$ cat config.mk
export PLATFORM = ihp-sg13g2
export DESIGN_NAME = ifu_fetch
export DESIGN_NICKNAME = d
export VERILOG_FILES = /design/src/rtl/ifu_fetch_pkg.sv /design/src/rtl/ifu_fetch_npc.sv /design/src/rtl/ifu_fetch.sv
export SDC_FILE = /design/constraint.sdc
export NUM_CORES = 1
export LEC_CHECK = 0
export CAP_MARGIN = 0
export CORE_ASPECT_RATIO = 1.1
export CORE_MARGIN = 24
export CORE_UTILIZATION = 50
export CTS_BUF_LIST = sg13g2_buf_8
export DETAILED_ROUTE_END_ITERATION = 12
export DONT_BUFFER_PORTS = 1
export HOLD_SLACK_MARGIN = 0.1
export PLACE_DENSITY_LB_ADDON = 0.15
export SETUP_SLACK_MARGIN = 0.2
export SLEW_MARGIN = 15
export SYNTH_ARGS = -nofsm -noshare
export SYNTH_HDL_FRONTEND = slang
export SYNTH_SLANG_ARGS = --single-unit
$ cat constraint.sdc
create_clock -name clk -period 2.7 [get_ports clk]
set_clock_uncertainty 0.05 [all_clocks]
set_input_delay 0.27 -clock clk [delete_from_list [all_inputs] [get_ports clk]]
set_output_delay 0.27 -clock clk [all_outputs]
set_load 0.05 [all_outputs]
$ cat src/rtl/ifu_fetch_pkg.sv
// ifu_fetch shared definitions: next-PC op encodings and PC helpers.
// IFU_JR_EN (see npc_calc) enables the register-indirect jump target.
package ifu_fetch_pkg;

    typedef enum logic [1:0] {
        NPC_PLUS4  = 2'b00,
        NPC_BRANCH = 2'b01,
        NPC_JUMP   = 2'b10,
        NPC_JR     = 2'b11
    } npc_op_e;

    localparam logic [31:0] PC_STEP = 32'd4;

    function automatic logic [31:0] br_offset(input logic [15:0] imm);
        return {{14{imm[15]}}, imm, 2'b00};
    endfunction

endpackage

$ cat src/rtl/ifu_fetch_npc.sv
// npc_calc: combinational next-PC selection for the fetch unit.
// IFU_JR_EN defined: NPCOp=11 jumps to rs_data; otherwise it acts as PLUS4.
module npc_calc
    import ifu_fetch_pkg::*;
(
    input  logic [31:0] pc,
    input  logic [31:0] instr,
    input  logic [1:0]  NPCOp,
    input  logic [31:0] rs_data,
    output logic [31:0] npc
);

    logic [31:0] seq_pc;

    assign seq_pc = pc + PC_STEP;

    always_comb begin
        npc = seq_pc;
        unique case (NPCOp)
            NPC_BRANCH: npc = seq_pc + br_offset(instr[15:0]);
            NPC_JUMP:   npc = {seq_pc[31:28], instr[25:0], 2'b00};
`ifdef IFU_JR_EN
            NPC_JR:     npc = {rs_data[31:2], 2'b00};
`endif
            default:    npc = seq_pc;
        endcase
    end

`ifdef IFU_JR_EN
    logic unused_bits;
    assign unused_bits = ^{instr[31:26], rs_data[1:0]};
`else
    logic unused_bits;
    assign unused_bits = ^{instr[31:26], rs_data};
`endif

endmodule

$ cat src/rtl/ifu_fetch.sv
// ifu_fetch: multi-cycle instruction fetch with PC, handshake and retire count.
// IFU_JR_EN (in npc_calc) selects whether NPCOp=11 is a register jump.
module ifu_fetch
    import ifu_fetch_pkg::*;
#(
    parameter logic [31:0] RESET_PC = 32'h0000_0000
) (
    input  logic        clk,
    input  logic        rstn,
    output logic        imem_req,
    output logic [31:0] imem_addr,
    input  logic        imem_ready,
    input  logic        imem_rvalid,
    input  logic [31:0] imem_rdata,
    output logic [31:0] instr,
    output logic        instr_valid,
    output logic [31:0] pc,
    output logic [31:0] pc_plus4,
    input  logic [1:0]  NPCOp,
    input  logic [31:0] rs_data,
    input  logic        commit,
    output logic [31:0] icount
);

    typedef enum logic [1:0] {
        S_FETCH = 2'd0,
        S_WAIT  = 2'd1,
        S_ISSUE = 2'd2
    } state_e;

    state_e      state;
    state_e      state_n;
    logic        load_instr;
    logic        retire;
    logic [31:0] npc;

    npc_calc u_npc (
        .pc      (pc),
        .instr   (instr),
        .NPCOp   (NPCOp),
        .rs_data (rs_data),
        .npc     (npc)
    );

    always_ff @(posedge clk or negedge rstn) begin
        if (!rstn) state <= S_FETCH;
        else       state <= state_n;
    end

    always_comb begin
        state_n    = state;
        imem_req   = 1'b0;
        load_instr = 1'b0;
        retire     = 1'b0;
        unique case (state)
            S_FETCH: begin
                imem_req = 1'b1;
                if (imem_ready) state_n = S_WAIT;
            end
            S_WAIT: begin
                if (imem_rvalid) begin
                    load_instr = 1'b1;
                    state_n    = S_ISSUE;
                end
            end
            S_ISSUE: begin
                if (commit) begin
                    retire  = 1'b1;
                    state_n = S_FETCH;
                end
            end
            default: state_n = S_FETCH;
        endcase
    end

    assign imem_addr = pc;

    always_ff @(posedge clk or negedge rstn) begin
        if (!rstn) begin
            pc          <= RESET_PC;
            pc_plus4    <= RESET_PC + PC_STEP;
            instr       <= 32'h0;
            instr_valid <= 1'b0;
            icount      <= 32'h0;
        end else begin
            if (load_instr) begin
                instr       <= imem_rdata;
                instr_valid <= 1'b1;
            end
            if (retire) begin
                pc          <= npc;
                pc_plus4    <= npc + PC_STEP;
                icount      <= icount + 32'd1;
                instr_valid <= 1'b0;
            end
        end
    end

endmodule
$ cat ihp-sg13g2_excerpts/config.mk
# Some lines of ihp-sg13g2/config.mk
# The design's config.mk overrides what is set with ?=.
export DONT_USE_CELLS += \
sg13g2_lgcp_1 \
sg13g2_sighold \
sg13g2_slgcp_1 \
sg13g2_dfrbp_2
export IO_PLACER_V ?= Metal2
export IO_PLACER_H ?= Metal3
export MIN_ROUTING_LAYER    ?= Metal2
export MAX_ROUTING_LAYER    ?= Metal5
$ cat ihp-sg13g2_excerpts/tech.lef
# Some lines of ihp-sg13g2/lef/sg13g2_tech.lef
LAYER Metal1
  TYPE ROUTING ;
  DIRECTION HORIZONTAL ;
  PITCH 0.42 ;
  WIDTH 0.16 ;
END Metal1
LAYER Metal2
  TYPE ROUTING ;
  DIRECTION VERTICAL ;
  PITCH 0.48 ;
  WIDTH 0.20 ;
END Metal2
LAYER Metal3
  TYPE ROUTING ;
  DIRECTION HORIZONTAL ;
  PITCH 0.42 ;
  WIDTH 0.20 ;
END Metal3
LAYER Metal4
  TYPE ROUTING ;
  DIRECTION VERTICAL ;
  PITCH 0.48 ;
  WIDTH 0.20 ;
END Metal4
LAYER Metal5
  TYPE ROUTING ;
  DIRECTION HORIZONTAL ;
  PITCH 0.42 ;
  WIDTH 0.20 ;
END Metal5
# Some lines of ihp-sg13g2/lef/sg13g2_stdcell.lef
SITE CoreSite
  CLASS CORE ;
  SIZE 0.48 BY 3.78 ;
END CoreSite
$ cat ihp-sg13g2_excerpts/setRC.tcl
# Some lines of ihp-sg13g2/setRC.tcl
# kohm/um and pF/um, for estimates until the routed wires are extracted.
set_layer_rc -layer Metal2 -resistance 2.53519E-03 -capacitance 1.69121E-04
set_layer_rc -layer Metal3 -resistance 1.54329E-03 -capacitance 1.82832E-04
set_layer_rc -layer Metal4 -resistance 6.31424E-04 -capacitance 1.66454E-04
set_layer_rc -layer Metal5 -resistance 6.84051E-04 -capacitance 8.57431E-05
set_wire_rc -signal -resistance 2.07259E-03 -capacitance 1.73072E-04
set_wire_rc -clock -resistance 2.48603E-03 -capacitance 1.44812E-04
$ cat ihp-sg13g2_excerpts/cells.lib
/* An excerpt, not the whole library; the values are those that the flow read. Cells: for some kinds
   of gate, the type with the most instances after synthesis of the first run. Some cells of the
   worst setup path after layout of the first run are included. Some of that path's arcs have their
   delay table, in full. Other cells, attributes and tables are omitted. */
/* ihp-sg13g2/lib/sg13g2_stdcell_typ_1p20V_25C.lib */
library (sg13g2_stdcell_typ_1p20V_25C) {
  delay_model : table_lookup;
  capacitive_load_unit (1,pf);
  leakage_power_unit : "1pW";
  time_unit : "1ns";
  voltage_unit : "1V";
  nom_temperature : 25;
  nom_voltage : 1.2;
  operating_conditions (sg13g2_stdcell_typ_1p20V_25C) {
    process : 1;
    temperature : 25;
    voltage : 1.2;
  }
  lu_table_template (TIMING_DELAY_7x7ds1) {
    variable_1 : input_net_transition;
    variable_2 : total_output_net_capacitance;
  }
  cell (sg13g2_a21oi_2) {
    area : 14.5152;
    pin (Y) {
      direction : "output";
      function : "!((A1*A2)+B1)";
      timing () {
        related_pin : "A1";
        timing_sense : negative_unate;
        timing_type : combinational;
        cell_fall (TIMING_DELAY_7x7ds1) {
          index_1 ("0.0186, 0.0966, 0.174, 0.3294, 0.6408, 1.263, 2.5074");
          index_2 ("0.001, 0.0468, 0.078, 0.1296, 0.216, 0.36, 0.6");
          values ( \
            "0.0360945, 0.133629, 0.197825, 0.303535, 0.480483, 0.774502, 1.26474", \
            "0.0637239, 0.17566, 0.240317, 0.346135, 0.522742, 0.817585, 1.30751", \
            "0.0806653, 0.212489, 0.280869, 0.38807, 0.564745, 0.85905, 1.34941", \
            "0.103948, 0.270867, 0.350547, 0.467041, 0.647822, 0.942339, 1.43191", \
            "0.136403, 0.357858, 0.45845, 0.598073, 0.801582, 1.10925, 1.60085", \
            "0.179835, 0.48178, 0.614215, 0.795996, 1.04603, 1.40259, 1.93011", \
            "0.237309, 0.647697, 0.831107, 1.07427, 1.40553, 1.85557, 2.48591" \
          );
        }
      }
    }
    pin (A1) {
      direction : "input";
      capacitance : 0.00581304;
      rise_capacitance : 0.00575811;
      fall_capacitance : 0.00586796;
    }
    pin (A2) {
      direction : "input";
      capacitance : 0.00608028;
      rise_capacitance : 0.00617136;
      fall_capacitance : 0.0059892;
    }
    pin (B1) {
      direction : "input";
      capacitance : 0.00564011;
      rise_capacitance : 0.00578165;
      fall_capacitance : 0.00549856;
    }
  }
  cell (sg13g2_buf_1) {
    area : 7.2576;
    cell_leakage_power : 110.317;
    pin (X) {
      direction : "output";
      function : "A";
    }
    pin (A) {
      direction : "input";
      capacitance : 0.00226339;
      rise_capacitance : 0.00229273;
      fall_capacitance : 0.00223405;
    }
  }
  cell (sg13g2_dfrbpq_1) {
    area : 48.9888;
    cell_leakage_power : 510.516;
    pin (Q) {
      direction : "output";
      function : "IQ";
    }
    pin (CLK) {
      direction : "input";
      capacitance : 0.00276968;
      rise_capacitance : 0.00296935;
      fall_capacitance : 0.00253673;
    }
    pin (D) {
      direction : "input";
      capacitance : 0.00141962;
      rise_capacitance : 0.00140953;
      fall_capacitance : 0.00142972;
    }
    pin (RESET_B) {
      direction : "input";
      capacitance : 0.00508666;
      rise_capacitance : 0.00509659;
      fall_capacitance : 0.00507838;
    }
    ff (IQ,IQN) {
      clear : "RESET_B'";
      clocked_on : "CLK";
      next_state : "D";
    }
  }
  cell (sg13g2_nand2_1) {
    area : 7.2576;
    cell_leakage_power : 81.2456;
    pin (Y) {
      direction : "output";
      function : "!(A*B)";
    }
    pin (A) {
      direction : "input";
      capacitance : 0.00288593;
      rise_capacitance : 0.00292764;
      fall_capacitance : 0.00284422;
    }
    pin (B) {
      direction : "input";
      capacitance : 0.00297812;
      rise_capacitance : 0.00309603;
      fall_capacitance : 0.0028602;
    }
  }
  cell (sg13g2_o21ai_1) {
    area : 9.072;
    pin (Y) {
      direction : "output";
      function : "!((A1+A2)*B1)";
      timing () {
        related_pin : "A2";
        timing_sense : negative_unate;
        timing_type : combinational;
        cell_rise (TIMING_DELAY_7x7ds1) {
          index_1 ("0.0186, 0.0966, 0.174, 0.3294, 0.6408, 1.263, 2.5074");
          index_2 ("0.001, 0.0234, 0.039, 0.0648, 0.108, 0.18, 0.3");
          values ( \
            "0.0584838, 0.216364, 0.323736, 0.501108, 0.797254, 1.29094, 2.11355", \
            "0.0878974, 0.251992, 0.359716, 0.537206, 0.834034, 1.32767, 2.1505", \
            "0.108542, 0.286795, 0.394957, 0.572486, 0.869307, 1.3633, 2.186", \
            "0.138326, 0.351492, 0.466028, 0.646014, 0.942668, 1.43697, 2.25916", \
            "0.182284, 0.454787, 0.590403, 0.787454, 1.09313, 1.58775, 2.4096", \
            "0.246029, 0.602823, 0.773941, 1.01491, 1.36082, 1.8818, 2.7062", \
            "0.341258, 0.812032, 1.03885, 1.34698, 1.78162, 2.39048, 3.28783" \
          );
        }
      }
    }
    pin (A1) {
      direction : "input";
      capacitance : 0.00337155;
      rise_capacitance : 0.00346418;
      fall_capacitance : 0.00327892;
    }
    pin (A2) {
      direction : "input";
      capacitance : 0.0033406;
      rise_capacitance : 0.00352754;
      fall_capacitance : 0.00315366;
    }
    pin (B1) {
      direction : "input";
      capacitance : 0.00320963;
      rise_capacitance : 0.00329962;
      fall_capacitance : 0.00311964;
    }
  }
}
---- The excerpt's cells in the synthesized netlist of the first run ----
cells by type
  cell                           number  area (um^2)
  nand2_1                        149     1081.4
  dfrbpq_1                       129     6319.6
  buf_1                          129     936.2
  o21ai_1                        115     1043.3
  a21oi_2                        1       14.5
  types not in the excerpt (31)  778     8898.7
  all cells                      1301    18293.7

---- Slew, load and delay along the final worst setup path of the first run ----
Loads are pin plus wire capacitance. Wire resistance can move a delay away from a plain table lookup.
launch
  path type ............................... reg2reg
  launch clock arrival .................... 0.3035 ns
arc by arc
  cell      timing arc  edges         wire delay to the input (ns)  slew at the input (ns)  output load (pF)  cell delay (ns)  output arrival (ns)
  dfrbpq_2  CLK -> Q    rise -> rise  0.0000                        0.0259                  0.0263            0.2106           0.5140
  buf_2     A -> X      rise -> rise  0.0003                        0.0648                  0.0086            0.0900           0.6043
  a21oi_2   A1 -> Y     rise -> fall  0.0001                        0.0306                  0.0108            0.0618           0.6661
  a221oi_1  B1 -> Y     fall -> rise  0.0001                        0.0525                  0.0061            0.1528           0.8191
  buf_2     A -> X      rise -> rise  0.0000                        0.1431                  0.0182            0.1351           0.9542
  buf_2     A -> X      rise -> rise  0.0002                        0.0509                  0.0190            0.0991           1.0535
  o21ai_1   B1 -> Y     rise -> fall  0.0002                        0.0493                  0.0102            0.0806           1.1343
  buf_2     A -> X      fall -> fall  0.0001                        0.0803                  0.0093            0.1011           1.2356
  a221oi_1  B1 -> Y     fall -> rise  0.0001                        0.0288                  0.0079            0.1605           1.3962
  nand3b_1  A_N -> Y    rise -> rise  0.0001                        0.1622                  0.0103            0.1335           1.5298
  buf_2     A -> X      rise -> rise  0.0001                        0.0638                  0.0084            0.0892           1.6192
  a21oi_2   A1 -> Y     rise -> fall  0.0001                        0.0303                  0.0174            0.0759           1.6951
  mux4_1    S1 -> X     fall -> rise  0.0003                        0.0721                  0.0039            0.1284           1.8238
  a221oi_1  C1 -> Y     rise -> fall  0.0000                        0.0381                  0.0133            0.0627           1.8865
  buf_2     A -> X      fall -> fall  0.0001                        0.1253                  0.0115            0.1208           2.0074
  nor4_2    A -> Y      fall -> rise  0.0001                        0.0334                  0.0121            0.1827           2.1902
  nand4_1   A -> Y      rise -> fall  0.0002                        0.1618                  0.0061            0.1438           2.3342
  buf_4     A -> X      fall -> fall  0.0001                        0.1195                  0.0178            0.1190           2.4533
  nor4_2    D -> Y      fall -> rise  0.0004                        0.0313                  0.0110            0.1270           2.5808
  buf_2     A -> X      rise -> rise  0.0002                        0.1511                  0.0155            0.1333           2.7143
  nand4_1   A -> Y      rise -> fall  0.0003                        0.0463                  0.0065            0.1108           2.8254
  xor2_1    B -> X      fall -> fall  0.0000                        0.1072                  0.0073            0.1327           2.9582
  o21ai_1   A2 -> Y     fall -> rise  0.0001                        0.0736                  0.0024            0.0891           3.0473
end of the path
  data arrival time ....................... 3.0473 ns
  required time ........................... 2.8252 ns
  slack ................................... -0.2221 ns

==> results.ini, run 1 <==
[floorplanning]
fp.dieW_um = 230
die_area_sq_um = 57300
ioPinCount = 233
initial_core_util = 0.512
core_area_sq_um = 35800
rows = 52
die_y_um = 249
taps = 0

[cells_and_area]
n_fill_cell = 1859
drive_gt1_frac = 0.136
nNetsFinal = 1878
n_antenna_cell = 0
areaGrowthSynthToFinish_pct = 30.2

[routing]
drc = 0
vias_per_cell = 6.14
drtAntennaViolNets = 0
wl_per_cell_um = 26.3
drt_wl_total_um = 47600
num_vias = 11100
first_iter_violations = 683
first_pass_iters = 4

[synth]
synth_seq_area_share = 0.345
synth_most_common_cell = nand2_1
avgSynthCellArea_sq_um = 14.1
ys_ff_latch = 129
netlist-cell-type-count = 36
synthesis.area_sq_um = 18300
netlist_top_cells_area = dfrbpq_1, xnor2_1, nand2_1
yosys.area.top_type = dfrbpq_1
yosys-top-cells-count = nand2_1, buf_1, dfrbpq_1
synth_ff_type = dfrbpq_1
ys_warn_count = 1
synth_nets = 1372
yosys.area.top_type_share = 0.345
synthCells = 1301

[timing]
fin_ws_ns = -0.222
tightest_slew_ns = 0.646
slew-limit-headroom = 0.742
period_share = 1.08
slew_viol_final = 0
drv_fanout = 1
fmax_mhz = 342
setup_tns_ns = -2.78
min_period_ns = 2.92
rsz0062_at_grt = yes
setup_viol = 18
finalHoldViolCount = 0
fin_hold_ws_ns = 0.0474

[worst_setup_path]
path_max_fanout = 7
rrSetupSlack_ns = -0.22
ff2ff_path_depth = 22
critPathKind = flop to flop
critPathCaptureType = flop
r2r_end = pc_plus4[26]
cp_data_arrival_time_ns = 3.05
startpoint_type = flop
rr_startpoint = imem_addr[4]
worst-endpoint-required_ns = 2.83

[outcome]
violations = fanout limit, setup timing
status = finished, violations left

[pwr]
combPwrFrac = 0.484
switching_share = 0.420
clkPwrFrac = 0.159
p_sw_uw = 5310
seqPwrFrac = 0.357
p_int_uw = 7320
total_leakage_power_uw = 0.893
p_per_area_nw_per_um2 = 530
finalPower_uw = 12600
irDropWorstVdd_uv = 12400

[grt]
grt_max_degree = 125
grt_pass1_wl_um = 72400
grt_pass1_vias = 10700
use_metal2 = 0.268
top_usage_layer = Metal2
antenna_found_initial = 0
metal4_usage = 0.00144
grt_overflow = 0
use_metal3 = 0.172
track_usage = 0.108

[clock_tree]
cts_tree = built
clock_latency_ns = 0.31
htree_num_levels = 5
clkTransAtPathRegs_ns = 0.03
cts_buffer_depth = 3
cts_made_buffers = 49
root_buffer = buf_8
cts_sinks = 129

[place]
place_congestion = 0.542
port_buffers = 0
hpwl_um = 35500

[min_path]
hold_path.class = input port to asynchronous set/reset pin

[flow_run]
maxCapViolCount = 0

what timing repair did:
item                       in CTS  in global routing
setup endpoints to repair      27                 41
setup buffers                  63                 57
hold endpoints to repair       39                  0
pin swaps                      27                 47
resized for setup              43                 57
hold buffers                   37                  0
state kept, by name (all words and copies together), names as in the netlist:
register     flops
imem_addr       32
state            2
icount          32
instr_valid      1
instr           32
pc_plus4        30
cell type report:
class                           count  area (sq um)  area share
Multi-Input combinational cell    966         10700       0.450
Sequential cell                   129          6360       0.267
Timing Repair Buffer              618          5310       0.223
Clock buffer                       49          1160      0.0485
Inverter                           43           234     0.00983
Clock inverter                      5          27.2     0.00114
worst max-delay path: stages, from the launching register on:
cell and delay, ns:
dfrbpq_2 0.21, buf_2 0.09, a21oi_2 0.06, a221oi_1 0.15
buf_2 0.14, buf_2 0.10, o21ai_1 0.08, buf_2 0.10
a221oi_1 0.16, nand3b_1 0.13, buf_2 0.09, a21oi_2 0.08
mux4_1 0.13, a221oi_1 0.06, buf_2 0.12, nor4_2 0.18
nand4_1 0.14, buf_4 0.12, nor4_2 0.13, buf_2 0.13
nand4_1 0.11, xor2_1 0.13, o21ai_1 0.09
how the worst max path moves through the flow:
stage | start | endpoint
after global routing | imem_addr[2] | pc_plus4[26]
after global placement | instr[1] | pc_plus4[21]
after CTS | imem_addr[4] | pc_plus4[31]
after floorplan | imem_addr[2] | pc_plus4[31]
final | imem_addr[4] | pc_plus4[26]
after detailed placement | instr[1] | pc_plus4[21]
power by group through the flow:
stage / clock, uW / sequential (uW) / combinational, uW
floorplan: 0 / 4840 / 3640
global placement: 0 / 4530 / 5580
detailed placement: 0 / 4540 / 5650
CTS: 2030 / 4530 / 5870
global route: 2130 / 4600 / 6640
finish: 2010 / 4510 / 6110
cell families after synthesis:
kind of cell	Yosys count	synth area share
xor+xnor	108	0.0857
buf+inv	206	0.0890
simple gates	545	0.273
mux	59	0.0640
flops	129	0.345
compound gates	254	0.143
cell usage in the layout, fill, tap and decap left out, types with 17 or more instances in the layout:
cell type      Yosys  layout
a21o_1            28      26
a21oi_1           57      50
a221oi_1          27      27
a22oi_1           25      25
and2_1            32      28
and3_1            19      17
buf_1            129     476
buf_2             20      80
buf_8              8      64
dfrbpq_1         129     109
dfrbpq_2           0      20
dlygate4sd3_1      0      37
inv_1             43      48
mux2_1            54      54
nand2_1          149     144
nand2b_1          17      17
nand3_1           56      56
nand4_1           34      34
nor2_1            79      68
nor3_1            43      35
nor4_2             4      22
o21ai_1          115     115
xnor2_1           75      75
xor2_1            33      33
per-layer routing:
layer / routed length (um) / up-vias / share of wire
Metal1: - / 5629 / -
Metal2: 24300 / 5136 / 0.51
Metal3: 21100 / 342 / 0.44
Metal4: 2110 / 2 / 0.044
Metal5: 20 / - / 0.00042
metrics by stage:
stage | area [sq um] | setup slack [ns] | utilization | cells
2_1_floorplan | 18500 | -0.123 | - | 1301
3_3_place_gp | 20600 | -0.235 | 0.577 | 1599
4_1_cts | 23100 | -0.153 | 0.647 | 1753
3_5_place_dp | 20600 | -0.279 | 0.577 | 1599
5_1_grt | 23800 | -0.435 | 0.666 | 1810
6_report | 23800 | -0.222 | 0.666 | 1810
No activity file was read; power rests on OpenSTA's default activity.
==> run 2: changes to the inputs <==
--- a/config.mk
+++ b/config.mk
@@ -8,7 +8,7 @@
 export CAP_MARGIN = 0
 export CORE_ASPECT_RATIO = 1.1
 export CORE_MARGIN = 24
-export CORE_UTILIZATION = 50
+export CORE_UTILIZATION = 55
 export CTS_BUF_LIST = sg13g2_buf_8
 export DETAILED_ROUTE_END_ITERATION = 12
 export DONT_BUFFER_PORTS = 1
==> run 2 against run 1 <==
The flow still finishes with violations (fanout limit, setup timing). Final cell count decreased by 4.1%. Core utilization increased by 5.3 points. Die area decreased by 7.3%. Largest power group unchanged. Sequential share of layout area increased by 0.79 points. Fmax decreased by 4.1%. Final area decreased by 2.9%. Clock-buffer cell count unchanged.
==> results.ini, run 2 (synthesis results as in run 1) <==
[worst_setup_path]
cp_num_buf_inv = 8
cp_common_cell = buf_8
cp_data_arrival_time_ns = 3.17
crit_chain = nand4_1 > buf_8 > buf_8 > nor2_2 > buf_1 > and3_1 > nor4_2 > a221oi_1 > buf_8 > buf_8 > a21oi_2 > buf_2 > nor3_2 > mux2_1 > a221oi_1 > buf_2 > or2_1 > nor4_2 > buf_2 > nand4_1 > xnor2_1 > o21ai_1
worst-path-stages = 22
ff2ff_path_depth = 22
path_max_fanout = 6
worst-endpoint-required_ns = 2.82
critPathKind = flop to flop
startpoint_type = flop
slowest_delay_ns = 0.26
cp_slowest_cell = a221oi_1
crit_family = simple AND/OR/NAND/NOR gates
critPathCaptureType = flop

[floorplanning]
rows = 49
die_y_um = 239
taps = 0
ioPinCount = 233
initial_core_util = 0.568
core_area_sq_um = 32200
fp.dieW_um = 222
die_area_sq_um = 53100

[grt]
track_usage = 0.114
grt_pass1_vias = 10500
grt_pass1_wl_um = 71300
grt_max_degree = 107
grt_overflow = 0
antenna_found_initial = 0

[routing]
first_pass_iters = 5
drt_wl_total_um = 47400
drtAntennaViolNets = 0
vias_per_cell = 6.34
wl_per_cell_um = 27.3
drc = 0
first_iter_violations = 808
num_vias = 11000

[place]
hpwl_um = 35200
port_buffers = 0
place_area_sq_um = 20400
place_congestion = 0.540

[cells_and_area]
design_area_sq_um = 23100
final_cell_mix = buf_1, nand2_1, o21ai_1
nNetsFinal = 1800
layout_commonest_cell = buf_1
n_antenna_cell = 0
fin_util = 0.719
areaGrowthSynthToFinish_pct = 26.4
drive_gt1_frac = 0.123

[timing]
finalHoldViolCount = 0
period_share = 1.13
rsz0062_at_grt = yes
fmax_mhz = 328
fin_ws_ns = -0.348
setup_viol = 18
slew-limit-headroom = 0.696
min_period_ns = 3.05
drv_fanout = 3
fin_hold_ws_ns = 0.0465
slew_viol_final = 0
tightest_slew_ns = 0.761

[pwr]
total_leakage_power_uw = 0.705
p_per_area_nw_per_um2 = 539
irDropWorstVdd_uv = 9010

[clock_tree]
cts_sinks = 129
clkTransAtPathRegs_ns = 0.02
htree_num_levels = 5
cts_buffer_depth = 3
root_buffer = buf_8
cts_tree = built
clock_latency_ns = 0.31
cts_made_buffers = 49

[outcome]
status = finished, violations left
violations = fanout limit, setup timing

[flow_run]
maxCapViolCount = 0

[min_path]
hold_path.class = input port to asynchronous set/reset pin

-- run 2: final cells by class --
class	instances	area, sq um
inverters	43	234
clock buffers	49	1160
fillers	1584	9060
clock inverters	8	43.5
multi-input cells	966	10700
flip-flops and latches	129	6350
repair buffers	540	4670
-- run 2: where the power goes --
| part | internal (uW) | switching (uW) |
|---|---|---|
| Clock | 1330 | 692 |
| Sequential | 3540 | 975 |
| Combinational | 2340 | 3600 |
| Total | 7210 | 5260 |
-- run 2: per-stage QoR --
step                      power, uW  std cells  TNS, ns  worst slack, ns
after floorplan                8480       1301   -0.509           -0.123
after global placement         9910       1572    -2.41           -0.283
after detailed placement      10000       1572    -3.23           -0.338
after CTS                     12300       1706    -2.29           -0.267
after global routing          13200       1735    -7.60           -0.552
final                         12500       1735    -4.04           -0.348
-- run 2: worst paths after layout --
kind | endpoint | startpoint | slack (ns)
worst min-delay path | icount[21] | rstn | 0.05
max in group asynchronous | instr[15] | rstn | 1.48
worst min register to register | icount[3] | icount[3] | 0.28
worst max-delay path | pc_plus4[31] | imem_addr[3] | -0.35
worst max register to register | pc_plus4[31] | imem_addr[3] | -0.35
min in group clk | imem_addr[2] | NPCOp[1] | 0.12
-- run 2: timing repair --
item                                    4_1_cts  5_1_grt
gates resized for setup                      48       33
pin swaps                                    30       32
setup buffers                                38       24
hold buffers                                 39        2
endpoints found under the hold margin        55       25
endpoints found under the setup margin       26       40
-- run 2: routing by layer --
layer | vias to the layer above | routed length (um) | GRT usage
Metal5 | - | 193 | 0.00119
Metal4 | 16 | 2820 | 0.00350
Metal3 | 501 | 20300 | 0.177
Metal2 | 5011 | 24100 | 0.285
Metal1 | 5480 | - | -
